==> config.mk <==
export PLATFORM = asap7
export DESIGN_NAME = floating_point_normalize_flat
export DESIGN_NICKNAME = d
export VERILOG_FILES = /design/src/rtl/floating_point_normalize_pkg.sv /design/src/rtl/floating_point_normalize_if.sv /design/src/rtl/floating_point_sticky_shift.sv /design/src/rtl/floating_point_normalize.sv /design/src/flat_wrapper.sv
export SDC_FILE = /design/constraint.sdc
export NUM_CORES = 1
export LEC_CHECK = 0
export BUFFER_PORTS_ARGS = -buffer_cell BUFx2_ASAP7_75t_R
export CORE_MARGIN = 1
export CORE_UTILIZATION = 49
export CORNER = TC
export CTS_CLUSTER_DIAMETER = 10
export DETAILED_ROUTE_END_ITERATION = 6
export GPL_TIMING_DRIVEN = 0
export HOLD_SLACK_MARGIN = 2.0
export PLACE_DENSITY = 0.8
export SLEW_MARGIN = 20
export SYNTH_ARGS = -nofsm -noshare
export SYNTH_HDL_FRONTEND = slang
export SYNTH_HIERARCHICAL = 1
export SYNTH_MINIMUM_KEEP_SIZE = 0
export SYNTH_SLANG_ARGS = --single-unit
==> constraint.sdc <==
# times in ps, capacitances in fF
create_clock -name clk -period 486 [get_ports clk]
set_clock_uncertainty 10 [all_clocks]
set_input_delay 0 -clock clk [delete_from_list [all_inputs] [get_ports clk]]
set_output_delay 0 -clock clk [all_outputs]
set_load 5 [all_outputs]
==> src/rtl/floating_point_normalize_pkg.sv <==
// Shared floating-point constants: GRS bit positions, rounding-mode codes
// and the mantissa width legality check used by the normalizer and rounder.
package floating_point_normalize_pkg;

    localparam int grs_g = 2;
    localparam int grs_r = 1;
    localparam int grs_s = 0;

    typedef enum logic [2:0] {
        rm_rne = 3'd0,
        rm_rtz = 3'd1,
        rm_rdn = 3'd2,
        rm_rup = 3'd3,
        rm_rmm = 3'd4
    } round_mode_t;

    // Raw mantissa needs 2 integer bits, the fraction and G/R/S room.
    function automatic bit mant_width_ok(int mant_width, int frac_width);
        return mant_width >= frac_width + 5;
    endfunction

endpackage

==> src/rtl/floating_point_normalize_if.sv <==
// Operand/result handshake bundle between the FPU datapath, the normalizer
// and the rounding stage.
interface floating_point_normalize_if #(
    parameter int frac_width = 23,
    parameter int exp_width  = 8,
    parameter int mant_width = 28
);
    logic                        in_valid;
    logic                        in_ready;
    logic                        in_sign;
    logic signed [exp_width+1:0] in_exp;
    logic [mant_width-1:0]       in_mant;
    logic                        out_valid;
    logic                        out_ready;
    logic                        out_sign;
    logic [exp_width-1:0]        out_exp;
    logic [frac_width+2:0]       out_frac;
    logic                        out_zero;
    logic                        out_overflow;

    modport master (
        output in_valid, in_sign, in_exp, in_mant, out_ready,
        input  in_ready, out_valid, out_sign, out_exp, out_frac, out_zero, out_overflow
    );

    modport slave (
        input  in_valid, in_sign, in_exp, in_mant, out_ready,
        output in_ready, out_valid, out_sign, out_exp, out_frac, out_zero, out_overflow
    );
endinterface

==> src/rtl/floating_point_sticky_shift.sv <==
// One-bit mantissa shift step with exponent adjust and sticky collection.
// Right shifts fold the dropped LSB into sticky; left shifts never lose bits.
module floating_point_sticky_shift #(
    parameter int mant_width = 28,
    parameter int ew2        = 10
) (
    input  logic [mant_width-1:0] m,
    input  logic signed [ew2-1:0] e,
    input  logic                  sticky,
    input  logic                  right,
    output logic [mant_width-1:0] m_nxt,
    output logic signed [ew2-1:0] e_nxt,
    output logic                  sticky_nxt
);
    localparam logic signed [ew2-1:0] e_one = ew2'(1);

    always_comb begin
        m_nxt      = m;
        e_nxt      = e;
        sticky_nxt = sticky;
        if (right) begin
            m_nxt      = m >> 1;
            e_nxt      = e + e_one;
            sticky_nxt = sticky | m[0];
        end else begin
            m_nxt = m << 1;
            e_nxt = e - e_one;
        end
    end
endmodule

==> src/rtl/floating_point_normalize.sv <==
// Iterative normalizer: one shift per cycle until the hidden bit lands at
// mant_width-2, with gradual underflow, zero and overflow detection.
module floating_point_normalize
    import floating_point_normalize_pkg::*;
#(
    parameter int frac_width = 23,
    parameter int exp_width  = 8,
    parameter int mant_width = 28
) (
    input logic                     clk,
    input logic                     reset,
    floating_point_normalize_if.slave bus
);
    localparam int ew2 = exp_width + 2;
    localparam logic signed [ew2-1:0] e_collapse = ew2'(-(frac_width + 3));
    localparam logic signed [ew2-1:0] e_one      = ew2'(1);
    localparam logic signed [ew2-1:0] e_ovf      = ew2'((1 << exp_width) - 1);

    if (!mant_width_ok(mant_width, frac_width)) begin : g_width_chk
        $error("mant_width must be at least frac_width+5");
    end

    typedef enum logic [1:0] {IDLE, SHIFT, OUT} state_t;
    state_t state, state_nxt;

    logic [mant_width-1:0] m, m_sh;
    logic signed [ew2-1:0] e, e_sh;
    logic                  sticky, sticky_sh, sign;
    logic                  do_capture, act_right, act_left, act_collapse, act_finish;

    floating_point_sticky_shift #(.mant_width(mant_width), .ew2(ew2)) u_shift (
        .m(m), .e(e), .sticky(sticky), .right(act_right),
        .m_nxt(m_sh), .e_nxt(e_sh), .sticky_nxt(sticky_sh)
    );

    always_ff @(posedge clk) begin
        if (reset) state <= IDLE;
        else       state <= state_nxt;
    end

    always_comb begin
        state_nxt    = state;
        do_capture   = 1'b0;
        act_right    = 1'b0;
        act_left     = 1'b0;
        act_collapse = 1'b0;
        act_finish   = 1'b0;
        case (state)
            IDLE: if (bus.in_valid) begin
                do_capture = 1'b1;
                state_nxt  = (bus.in_mant == '0) ? OUT : SHIFT;
            end
            SHIFT: begin
                if (m[mant_width-1])                    act_right = 1'b1;
                else if (e <= e_collapse)               act_collapse = 1'b1;
                else if (e < e_one)                     act_right = 1'b1;
                else if (!m[mant_width-2] && e > e_one) act_left = 1'b1;
                else                                    act_finish = 1'b1;
                if (act_collapse || act_finish) state_nxt = OUT;
            end
            OUT: if (bus.out_ready) state_nxt = IDLE;
            default: state_nxt = IDLE;
        endcase
    end

    always_ff @(posedge clk) begin
        if (reset) begin
            m                <= '0;
            e                <= '0;
            sticky           <= 1'b0;
            sign             <= 1'b0;
            bus.out_exp      <= '0;
            bus.out_frac     <= '0;
            bus.out_zero     <= 1'b0;
            bus.out_overflow <= 1'b0;
        end else begin
            if (do_capture) begin
                m      <= bus.in_mant;
                e      <= bus.in_exp;
                sticky <= 1'b0;
                sign   <= bus.in_sign;
                if (bus.in_mant == '0) begin
                    bus.out_exp      <= '0;
                    bus.out_frac     <= '0;
                    bus.out_zero     <= 1'b1;
                    bus.out_overflow <= 1'b0;
                end
            end
            if (act_right || act_left) begin
                m      <= m_sh;
                e      <= e_sh;
                sticky <= sticky_sh;
            end
            // Far below the subnormal range only the sticky bit survives.
            if (act_collapse) begin
                bus.out_exp         <= '0;
                bus.out_frac        <= '0;
                bus.out_frac[grs_s] <= 1'b1;
                bus.out_zero        <= 1'b0;
                bus.out_overflow    <= 1'b0;
            end
            if (act_finish) begin
                bus.out_zero <= 1'b0;
                if (e >= e_ovf) begin
                    bus.out_overflow <= 1'b1;
                    bus.out_exp      <= '1;
                    bus.out_frac     <= '0;
                end else begin
                    bus.out_overflow <= 1'b0;
                    bus.out_exp      <= m[mant_width-2] ? e[exp_width-1:0] : '0;
                    bus.out_frac     <= {m[mant_width-3 -: frac_width+2],
                                         sticky | (|m[mant_width-frac_width-5:0])};
                end
            end
        end
    end

    assign bus.in_ready  = (state == IDLE);
    assign bus.out_valid = (state == OUT);
    assign bus.out_sign  = sign;
endmodule
==> src/flat_wrapper.sv <==
// flat-port wrapper written by rule: the top's interface ports become plain ports
module floating_point_normalize_flat import floating_point_normalize_pkg::*;
#(
    parameter int frac_width = 23,
    parameter int exp_width  = 8,
    parameter int mant_width = 28
)
  (clk, reset, bus_in_valid, bus_in_sign, bus_in_exp, bus_in_mant, bus_out_ready, bus_in_ready, bus_out_valid, bus_out_sign, bus_out_exp, bus_out_frac, bus_out_zero, bus_out_overflow);
  floating_point_normalize_if #(.frac_width(frac_width), .exp_width(exp_width), .mant_width(mant_width)) bus_i ();
  input logic clk;
  input logic reset;
  input wire logic [$bits(bus_i.in_valid)-1:0] bus_in_valid;
  input wire logic [$bits(bus_i.in_sign)-1:0] bus_in_sign;
  input wire logic [$bits(bus_i.in_exp)-1:0] bus_in_exp;
  input wire logic [$bits(bus_i.in_mant)-1:0] bus_in_mant;
  input wire logic [$bits(bus_i.out_ready)-1:0] bus_out_ready;
  output wire logic [$bits(bus_i.in_ready)-1:0] bus_in_ready;
  output wire logic [$bits(bus_i.out_valid)-1:0] bus_out_valid;
  output wire logic [$bits(bus_i.out_sign)-1:0] bus_out_sign;
  output wire logic [$bits(bus_i.out_exp)-1:0] bus_out_exp;
  output wire logic [$bits(bus_i.out_frac)-1:0] bus_out_frac;
  output wire logic [$bits(bus_i.out_zero)-1:0] bus_out_zero;
  output wire logic [$bits(bus_i.out_overflow)-1:0] bus_out_overflow;
  assign bus_i.in_valid = bus_in_valid;
  assign bus_i.in_sign = bus_in_sign;
  assign bus_i.in_exp = bus_in_exp;
  assign bus_i.in_mant = bus_in_mant;
  assign bus_i.out_ready = bus_out_ready;
  assign bus_in_ready = bus_i.in_ready;
  assign bus_out_valid = bus_i.out_valid;
  assign bus_out_sign = bus_i.out_sign;
  assign bus_out_exp = bus_i.out_exp;
  assign bus_out_frac = bus_i.out_frac;
  assign bus_out_zero = bus_i.out_zero;
  assign bus_out_overflow = bus_i.out_overflow;
  floating_point_normalize #(.frac_width(frac_width), .exp_width(exp_width), .mant_width(mant_width)) u_core (.clk(clk), .reset(reset), .bus(bus_i));
endmodule
# [Word level (Yosys, flattened, before mapping)]
# Cells that the tools add are included.
[op_classes] n_addsub=2 order_cmp=4 eq_ne=6 mux=51 bitwise_logic=1 n_reduce_logical=14
[ops] operator="$mux 26" count=5
[ops] operator="$mux 28" count=3
[ops] operator="$mux 8" count=6
[ops] operator="$mux 10" count=3
[ops] operator="$mux 1" count=29
[ops] operator="$logic_not 28->1" count=1
[ops] operator="$add 10x2->10 const B" count=1
[ops] operator="$ge 10x9->1 const B" count=1
[ops] operator="$gt 10x2->1 const B" count=1
[ops] operator="$le 10x6->1 const B" count=1
[ops] operator="$lt 10x2->1 const B" count=1
[ops] operator="$sub 10x2->10 const B" count=1
[ops] operator="$mux 2" count=4
[ops] operator="$pmux 2 s3" count=1
[ops] operator="$reduce_and 2->1" count=3
[ops] operator="$reduce_bool 3->1" count=2
[ops] operator="$ne 2x1->1 const B" count=2
[ops] operator="$ne 2x2->1 const B" count=2
[ops] operator="$reduce_and 3->1" count=1
[ops] operator="$reduce_or 3->1" count=1
[ops] operator="$eq 2x1->1 const B" count=1
[ops] operator="$eq 2x2->1 const B" count=1
[ops] operator="$logic_not 2->1" count=1
[ops] operator="$logic_or 1x1->1" count=2
[ops] operator="4 further kinds" count=4
[totals] reg_bits=78 inputBits=43 output_inout_bits=39 wordCells=87

# [Longest topological paths before layout]
# Gate-level depths: netlist of run 1.
[depth] word_depth=10 depth_mapped=15 mapped_depth_nobuf=13

# [Modules after synthesis]
# Netlist of run 1, hierarchy kept.
[modules_own_cells] module="floating_point_normalize" instances=1 cells_each=435 area_per_inst_um2=54.690 seq_area_each_um2=22.745
[modules_own_cells] module="floating_point_sticky_shift" instances=1 cells_each=111 area_per_inst_um2=11.343 seq_area_each_um2=0.000

# [Worst setup path after synthesis of run 1]
# Ideal clock, no wire load.
[synth_path] path_type="register -> register" start="reg u_core.e[5]" end="reg u_core.e[8]" setup_time_ps=6.8 arrival_ps=499.3 required_ps=469.2 slack_ps=-30.1 stages_incl_launch_ff=16 n_path_buf=2 synth_period_minus_slack_ps=516.1 path_cell_list="DFFHQNx1 OR4x1 AND2x2 OA211x2 OR3x1 INVx1 INVx2 BUFx2 BUFx2 FAx1 INVx1 OA31x2 OAI22x1 OA22x2 XNOR2x2 OA211x2"
[synth_via] elab_cells_between_ends=19 cone_classes="2 x add/sub; 3 x order compare; 11 x mux; 3 x reduce/logical"
[synth_rtl] element="start, declared" line="floating_point_normalize.sv:27" rtl="logic signed [ew2-1:0] e, e_sh;"
[synth_rtl] element="start signal, assigned" line="floating_point_normalize.sv:79" rtl="e <= bus.in_exp;"
[synth_rtl] element="start signal, assigned" line="floating_point_normalize.sv:91" rtl="e <= e_sh;"
[synth_rtl] element="$lt 10x2->1" line="floating_point_normalize.sv:56" rtl="else if (e < e_one) act_right = 1'b1;"
[synth_rtl] element="$mux 1" line="floating_point_normalize.sv:56"
[synth_rtl] element="$mux 1 *" line="floating_point_normalize.sv:55" rtl="else if (e <= e_collapse) act_collapse = 1'b1;"
[synth_rtl] element="$mux 1 *" line="floating_point_normalize.sv:54" rtl="if (m[mant_width-1]) act_right = 1'b1;"
[synth_rtl] element="$mux 1 *" line="floating_point_normalize.sv:48" rtl="case (state)"
[synth_rtl] element="named net u_core.act_right" line="floating_point_normalize.sv:29" rtl="logic do_capture, act_right, act_left, act_collapse, act_finish;"
[synth_rtl] element="$mux 10 *" line="floating_point_sticky_shift.sv:21" rtl="if (right) begin"
[synth_rtl] element="named net u_core.e_sh[8]" line="floating_point_normalize.sv:27"
[synth_rtl] element="$mux 10 *" line="floating_point_normalize.sv:89" rtl="if (act_right || act_left) begin"
# Mark *: on every way through the listed nets, which the timed path passes. The rest lies on a longest branch.
# A chain may end at the register's enable or synchronous reset.

# [Final worst setup path of run 1]
# Same ends and word-level chain as after synthesis.

==> flow_metrics.tcl, run 1 <==
set metrics [dict create \
    status "finished, final reports clean" \
    fin_util 0.6208 \
    wl_m3_um 736 \
    end_kind "flop" \
    leakagePower_nw 72.42 \
    worst_ep_arrival_time_ps 527 \
    hold_class "primary input to flop" \
    rsz0062_at_grt "false" \
    regArea_um2 22.74 \
    die_x_um 13.61 \
    num_io_pins 82 \
    drt_iter0_markers 106 \
    synth_area_leaders "DFFHQNx1, AO21x1, OAI22x1" \
    min_path_cells 6 \
    htree_levels 3 \
    m4_length_um 161 \
    crit_type "flop to flop" \
    crit_start "u_core/e[5]" \
    drive_gt1_frac 0.4312 \
    clock_latency_ps 64 \
    grt_pass1_wl_um 2410 \
    report.final.setup_viol 0 \
    syn_nets 590 \
    grt_pass1_vias 5054 \
    port_buffers 81 \
    internal-power_mw 0.6841 \
    p_per_area_mw_per_mm2 14010 \
    fill_cells 663 \
    cts_buffers 9 \
    finalHoldViolCount 0 \
    antenna_cells 0 \
    p_switching_mw 0.4559 \
    slew_viol_final 0 \
    post-dp-hpwl_um 1125 \
    seqPwrFrac 0.301 \
    final_nets 744 \
    tritoncts "done" \
    vias_per_cell 6.771 \
    multiInputGateArea_um2 35.62 \
    startpoint_type "flop" \
    timing.rr.start "u_core/e[5]" \
    finalCriticalPeriod_ps 475.4 \
    synth.top_cell.area_share 0.3444 \
    cts-root-buf "BUFx4" \
    first_pass_iters 4 \
    grt_use_total 0.1018 \
    relSlewSlack 0.6544 \
    min-delay-start "bus_in_exp[6]" \
    syn_to_final_growth_pct 23.21 \
    synth_cells 546 \
    drtAntennaViolNets 0 \
    synth_area_um2 66.03 \
    r2r_cells 14 \
    clock_path_buffers 2 \
    hold_slack_ps 5.160 \
    floorplan.initialDensity 0.5039 \
    dieArea_um2 185.2 \
    clock_sink_count 78 \
    peakVddDrop_v 0.003897 \
    max_freq_ghz 2.103 \
    syn_avg_cell_area_um2 0.1209 \
    netSwitchingFraction 0.3999 \
    grt_overflow 0 \
    critPathMaxFanout 19 \
    dieHeight_um 13.61 \
    ys_seq_area_frac 0.3444 \
    fp-row-count 42 \
    top_layer "M5" \
    clock_power_share 0.123 \
    yosysWarnings 34 \
    period_share 0.9783 \
    ys_ff_latch 78 \
    gp_congestion 0.5531 \
    core_um2 131.0 \
    routed_wl_um 1519 \
    max-cap-violations 0 \
    drt-m2-wl_um 572 \
    worst_pin_slew_ps 110.6 \
    synth_cell_type_count 33 \
    p_comb_frac 0.576 \
    grt_max_degree 20 \
    yosysTopAreaCell "DFFHQNx1" \
    required_ps 538 \
    vias 5342 \
    wl_per_cell_um 1.925 \
    drc 0 \
    clk_pin_slew_ps 25 \
]
[cells in the mapped netlist, drive strengths merged]
library cell  count
INV              86
DFFHQN           78
AO21             72
NAND2            45
OA211            42
NOR2             41
BUF              40
OAI22            35
AND2             32
OR4              12
OA21             11
XNOR2            11
AND4              7
OR3               7
OAI21             5
AND3              4
NAND3             4
AOI21             3
OR5               3
OR2               2
AO32              1
AOI211            1
FA                1
OA22              1
OA31              1
XOR2              1
[layer usage]
metal	global-route usage	up-vias
M5	0.02674	0
M3	0.2071	339
M4	0.02624	43
M7	0	-
M1	-	2133
M2	0.2349	2827
M6	0	0
[power by group through the flow]
stage | Sequential, mW | Clock, mW | Combinational [mW]
final | 0.343 | 0.140 | 0.657
after detailed placement | 0.355 | 0 | 0.618
after global routing | 0.347 | 0.146 | 0.684
after CTS | 0.343 | 0.140 | 0.647
after global placement | 0.355 | 0 | 0.608
after floorplan | 0.345 | 0 | 0.550
[logic make-up (layout without fill, tap and decap cells)]
group / Yosys count / in the layout / synth area share
DFF: 78 / 78 / 0.3444
AOI/OAI and AO/OA: 172 / 172 / 0.2884
and+or+nand+nor: 157 / 157 / 0.2184
xor gates and xnor gates: 12 / 12 / 0.02959
adders and majority gates: 1 / 1 / 0.003091
buffers and inverters: 126 / 285 / 0.1161
[worst max-delay path: stages, from the launching register on]
cell and delay (ps):
DFFHQNx1 68, OR4x1 46, AND2x2 22, OA211x2 36, OR3x1 35, INVx2 14
INVx3 15, BUFx6f 28, FAx1 31, INVx1 26, OA31x2 31, OAI22x1 18
OA22x2 27, XNOR2x2 34, OA211x2 30
[metrics by stage]
step	power, mW	worst slack [ps]	instances	TNS, ps	area (um^2)
6_report	1.140	10.55	789	0	81.36
5_1_grt	1.177	0.1067	789	0	81.36
2_1_floorplan	0.8943	1.198	546	0	66.15
3_3_place_gp	0.9634	-28.32	711	-50.60	74.50
3_5_place_dp	0.9731	-34.27	711	-69.39	74.50
4_1_cts	1.130	6.069	786	0	81.06
[layout by cell type (no fill, tap or decap), drive strengths merged, types with 2 or more instances in the layout]
| master | instances |
|---|---|
| AND2 | 32 |
| OAI22 | 35 |
| OA211 | 42 |
| AND4 | 7 |
| OR5 | 3 |
| AOI21 | 3 |
| AO21 | 72 |
| NAND2 | 45 |
| OR4 | 12 |
| DFFHQN | 78 |
| OR3 | 7 |
| BUF | 196 |
| AND3 | 4 |
| INV | 88 |
| XNOR2 | 11 |
| OR2 | 2 |
| OA21 | 11 |
| NOR2 | 41 |
| NAND3 | 4 |
| OAI21 | 5 |
[flip-flops by register name, indices dropped and copies added (netlist names)]
| register | count |
|---|---|
| u_core/m | 28 |
| u_core/bus.out_exp | 8 |
| u_core/bus.out_sign | 1 |
| u_core/bus.out_frac | 26 |
| u_core/e | 10 |
| u_core/sticky | 1 |
| u_core/bus.out_zero | 1 |
| u_core/state | 2 |
| u_core/bus.out_overflow | 1 |
[area by class of cell]
cell class | instances | share of cell area
clock inverters | 3 | 0.005735
plain buffers | 39 | 0.04785
repair buffers | 144 | 0.1312
clock buffers | 13 | 0.02097
flip-flops and latches | 78 | 0.2796
multi-input cells | 342 | 0.4378
inverters | 86 | 0.04677
well taps | 84 | 0.03011
[worst paths after layout]
| kind | end | slack [ps] |
|---|---|---|
| worst max-delay path | u_core/e[8] | 11 |
| worst max register to register | u_core/e[8] | 11 |
| worst min-delay path | u_core/e[6] | 5 |
| worst min register to register | u_core/bus.out_frac[7] | 41 |
[repair_timing]
item,in CTS,in global routing
hold endpoints to repair,56,0
setup endpoints to repair,3,1
hold buffers,51,0
setup buffers,9,3
resized for setup,0,1
pin swaps,0,1
No activity file was read; power rests on OpenSTA's default activity.
==> run 2, diff against run 1 <==
--- a/config.mk
+++ b/config.mk
@@ -14,6 +14,7 @@
 export GPL_TIMING_DRIVEN = 0
 export HOLD_SLACK_MARGIN = 2.0
 export PLACE_DENSITY = 0.8
+export RECOVER_POWER = 100
 export SLEW_MARGIN = 20
 export SYNTH_ARGS = -nofsm -noshare
 export SYNTH_HDL_FRONTEND = slang
==> run 2 against run 1 <==
Die area is the same. Clock power is essentially flat. Power shrank 0.88%. Sequential share of layout area grew 0.27 points. Sequential power is essentially flat. Count of clock-buffer cells in the layout is the same. Non-clock buffer count is the same. Largest power group unchanged. Highest routed layer unchanged.
==> flow_metrics.tcl, run 2 (synthesis gave the netlist of run 1 again) <==
set metrics [dict create \
    status "finished, final reports clean" \
    fill_cells 672 \
    clock_path_buffers 2 \
    final_nets 744 \
    syn_to_final_growth_pct 22.04 \
    tritoncts "done" \
    num_io_pins 82 \
    vias_per_cell 6.783 \
    layout_common_cells "BUFx2, INVx1, DFFHQNx1" \
    reg.largest.list "u_core/m (28), u_core/bus.out_frac (26), u_core/e (10)" \
    clock_sink_count 78 \
    min_path_cells 6 \
    grt_pass1_wl_um 2410 \
    antenna_cells 0 \
    clk_pin_slew_ps 25 \
    drtAntennaViolNets 0 \
    routed_wl_um 1526 \
    period_share 0.9808 \
    hold_slack_ps 5.011 \
    min-delay-start "bus_in_exp[6]" \
    htree_levels 3 \
    wl_m3_um 738 \
    dieArea_um2 185.2 \
    gp_congestion 0.5531 \
    largest_register "u_core/m" \
    fp-row-count 42 \
    vias 5352 \
    crit_path_top_delay_cell "DFFHQNx1" \
    worst_pin_slew_ps 111.0 \
    startpoint_type "flop" \
    r2r_setup_slack_ps 9 \
    clock_power_share 0.124 \
    p_per_area_mw_per_mm2 14020 \
    path_buf_inv 4 \
    stdcell_count 789 \
    port_buffers 81 \
    grt_pass1_vias 5054 \
    largest_register_ffs 28 \
    internal-power_mw 0.6750 \
    post-dp-hpwl_um 1125 \
    relSlewSlack 0.6531 \
    drt-m2-wl_um 581 \
    clock_latency_ps 64 \
    setup_tns_ps 0 \
    finalCriticalPeriod_ps 476.7 \
    peakVddDrop_v 0.003888 \
    drt_iter0_markers 110 \
    hold_end "u_core/e[6]" \
    rsz0062_at_grt "false" \
    slew_viol_final 0 \
    wl_per_cell_um 1.934 \
    max_freq_ghz 2.098 \
    drive_gt1_frac 0.4312 \
    end_kind "flop" \
    floorplan.initialDensity 0.5039 \
    cts_buffers 9 \
    grt_overflow 0 \
    grt_max_degree 20 \
    cpMostUsedCell "OA211x2" \
    required_ps 538 \
    cpPeakStageDelay_ps 68 \
    first_pass_iters 3 \
    multiInputGateArea_um2 35.62 \
    cts-root-buf "BUFx4" \
    r2r-end "u_core/e[8]" \
    die_x_um 13.61 \
    crit_cells 14 \
    timing.rr.start "u_core/e[5]" \
    max-cap-violations 0 \
    dieHeight_um 13.61 \
    p_switching_mw 0.4551 \
    leakagePower_nw 70.81 \
    core_um2 131.0 \
    drc 0 \
    dp_cells 711 \
    report.final.setup_viol 0 \
    r2r_cells 14 \
    crit_family "compound AO/OA/AOI/OAI gates" \
    worst_ep_arrival_time_ps 528 \
    hold_class "primary input to flop" \
    grt_use_total 0.1018 \
    layout_commonest_cell "BUFx2" \
    critPathMaxFanout 19 \
    m4_length_um 157 \
    regArea_um2 22.74 \
    netSwitchingFraction 0.4027 \
    p_comb_frac 0.572 \
    finalHoldViolCount 0 \
    worstPathCellList "OR4x1 > AND2x2 > OA211x2 > OR3x1 > INVx2 > INVx3 > BUFx6f > FAx1 > INVx1 > OA31x2 > OAI22x1 > OA22x2 > XNOR2x2 > OA211x2" \
    crit_type "flop to flop" \
    seqPwrFrac 0.304 \
]
==> run 2: per-layer routing <==
metal | GRT usage | share of wire | vias to the layer above
M4 | 0.02624 | 0.10 | 45
M6 | 0 | 0 | 0
M1 | - | - | 2133
M5 | 0.02674 | 0.031 | 0
M2 | 0.2349 | 0.38 | 2838
M3 | 0.2071 | 0.48 | 336
M7 | 0 | 0 | -
==> run 2: repair_timing <==
item,CTS,global route
setup buffers,9,3
pin swaps,0,1
hold buffers,51,0
resized for setup,0,1
endpoints found under the hold margin,56,0
setup endpoints to repair,3,1
cloned,0,0
==> run 2: layout make-up <==
type | count | share of cell area
clock buffer | 13 | 0.02117
inverter | 86 | 0.04722
sequential | 78 | 0.2823
tap | 84 | 0.03040
clock inverter | 3 | 0.005790
timing repair buffer | 144 | 0.1323
buffer | 39 | 0.03890
multi-input combinational | 342 | 0.4420
==> run 2: metrics by stage <==
| step | instance area, um^2 | setup slack [ps] | utilization | power [mW] |
|---|---|---|---|---|
| final | 80.58 | 9.332 | 0.6149 | 1.130 |
| after global routing | 80.58 | 0.4787 | 0.6149 | 1.166 |
| after CTS | 81.06 | 6.069 | 0.6186 | 1.130 |
| after detailed placement | 74.50 | -34.27 | 0.5685 | 0.9731 |
| after global placement | 74.50 | -28.32 | 0.5685 | 0.9634 |
| after floorplan | 66.15 | 1.198 | - | 0.8943 |
==> run 2: power groups by stage <==
stage / Clock, mW / Sequential, mW / Combinational (mW)
floorplan: 0 / 0.345 / 0.550
global placement: 0 / 0.355 / 0.608
detailed placement: 0 / 0.355 / 0.618
CTS: 0.140 / 0.343 / 0.647
global route: 0.146 / 0.347 / 0.673
finish: 0.140 / 0.343 / 0.647
==> run 2: worst max path at each step <==
stage | start | to
2_1_floorplan | u_core/e[5] | u_core/e[8]
3_5_place_dp | u_core/e[5] | u_core/e[8]
4_1_cts | u_core/e[2] | u_core/e[8]
6_report | u_core/e[5] | u_core/e[8]
3_3_place_gp | u_core/e[5] | u_core/e[8]
5_1_grt | u_core/e[2] | u_core/e[8]
==> run 2: worst min-delay path, cell delays in order <==
cell and delay, ps:
BUFx2 15, BUFx2 18, NOR2x1 9, AO21x1 14, NAND2x1 7, OA211x2 32
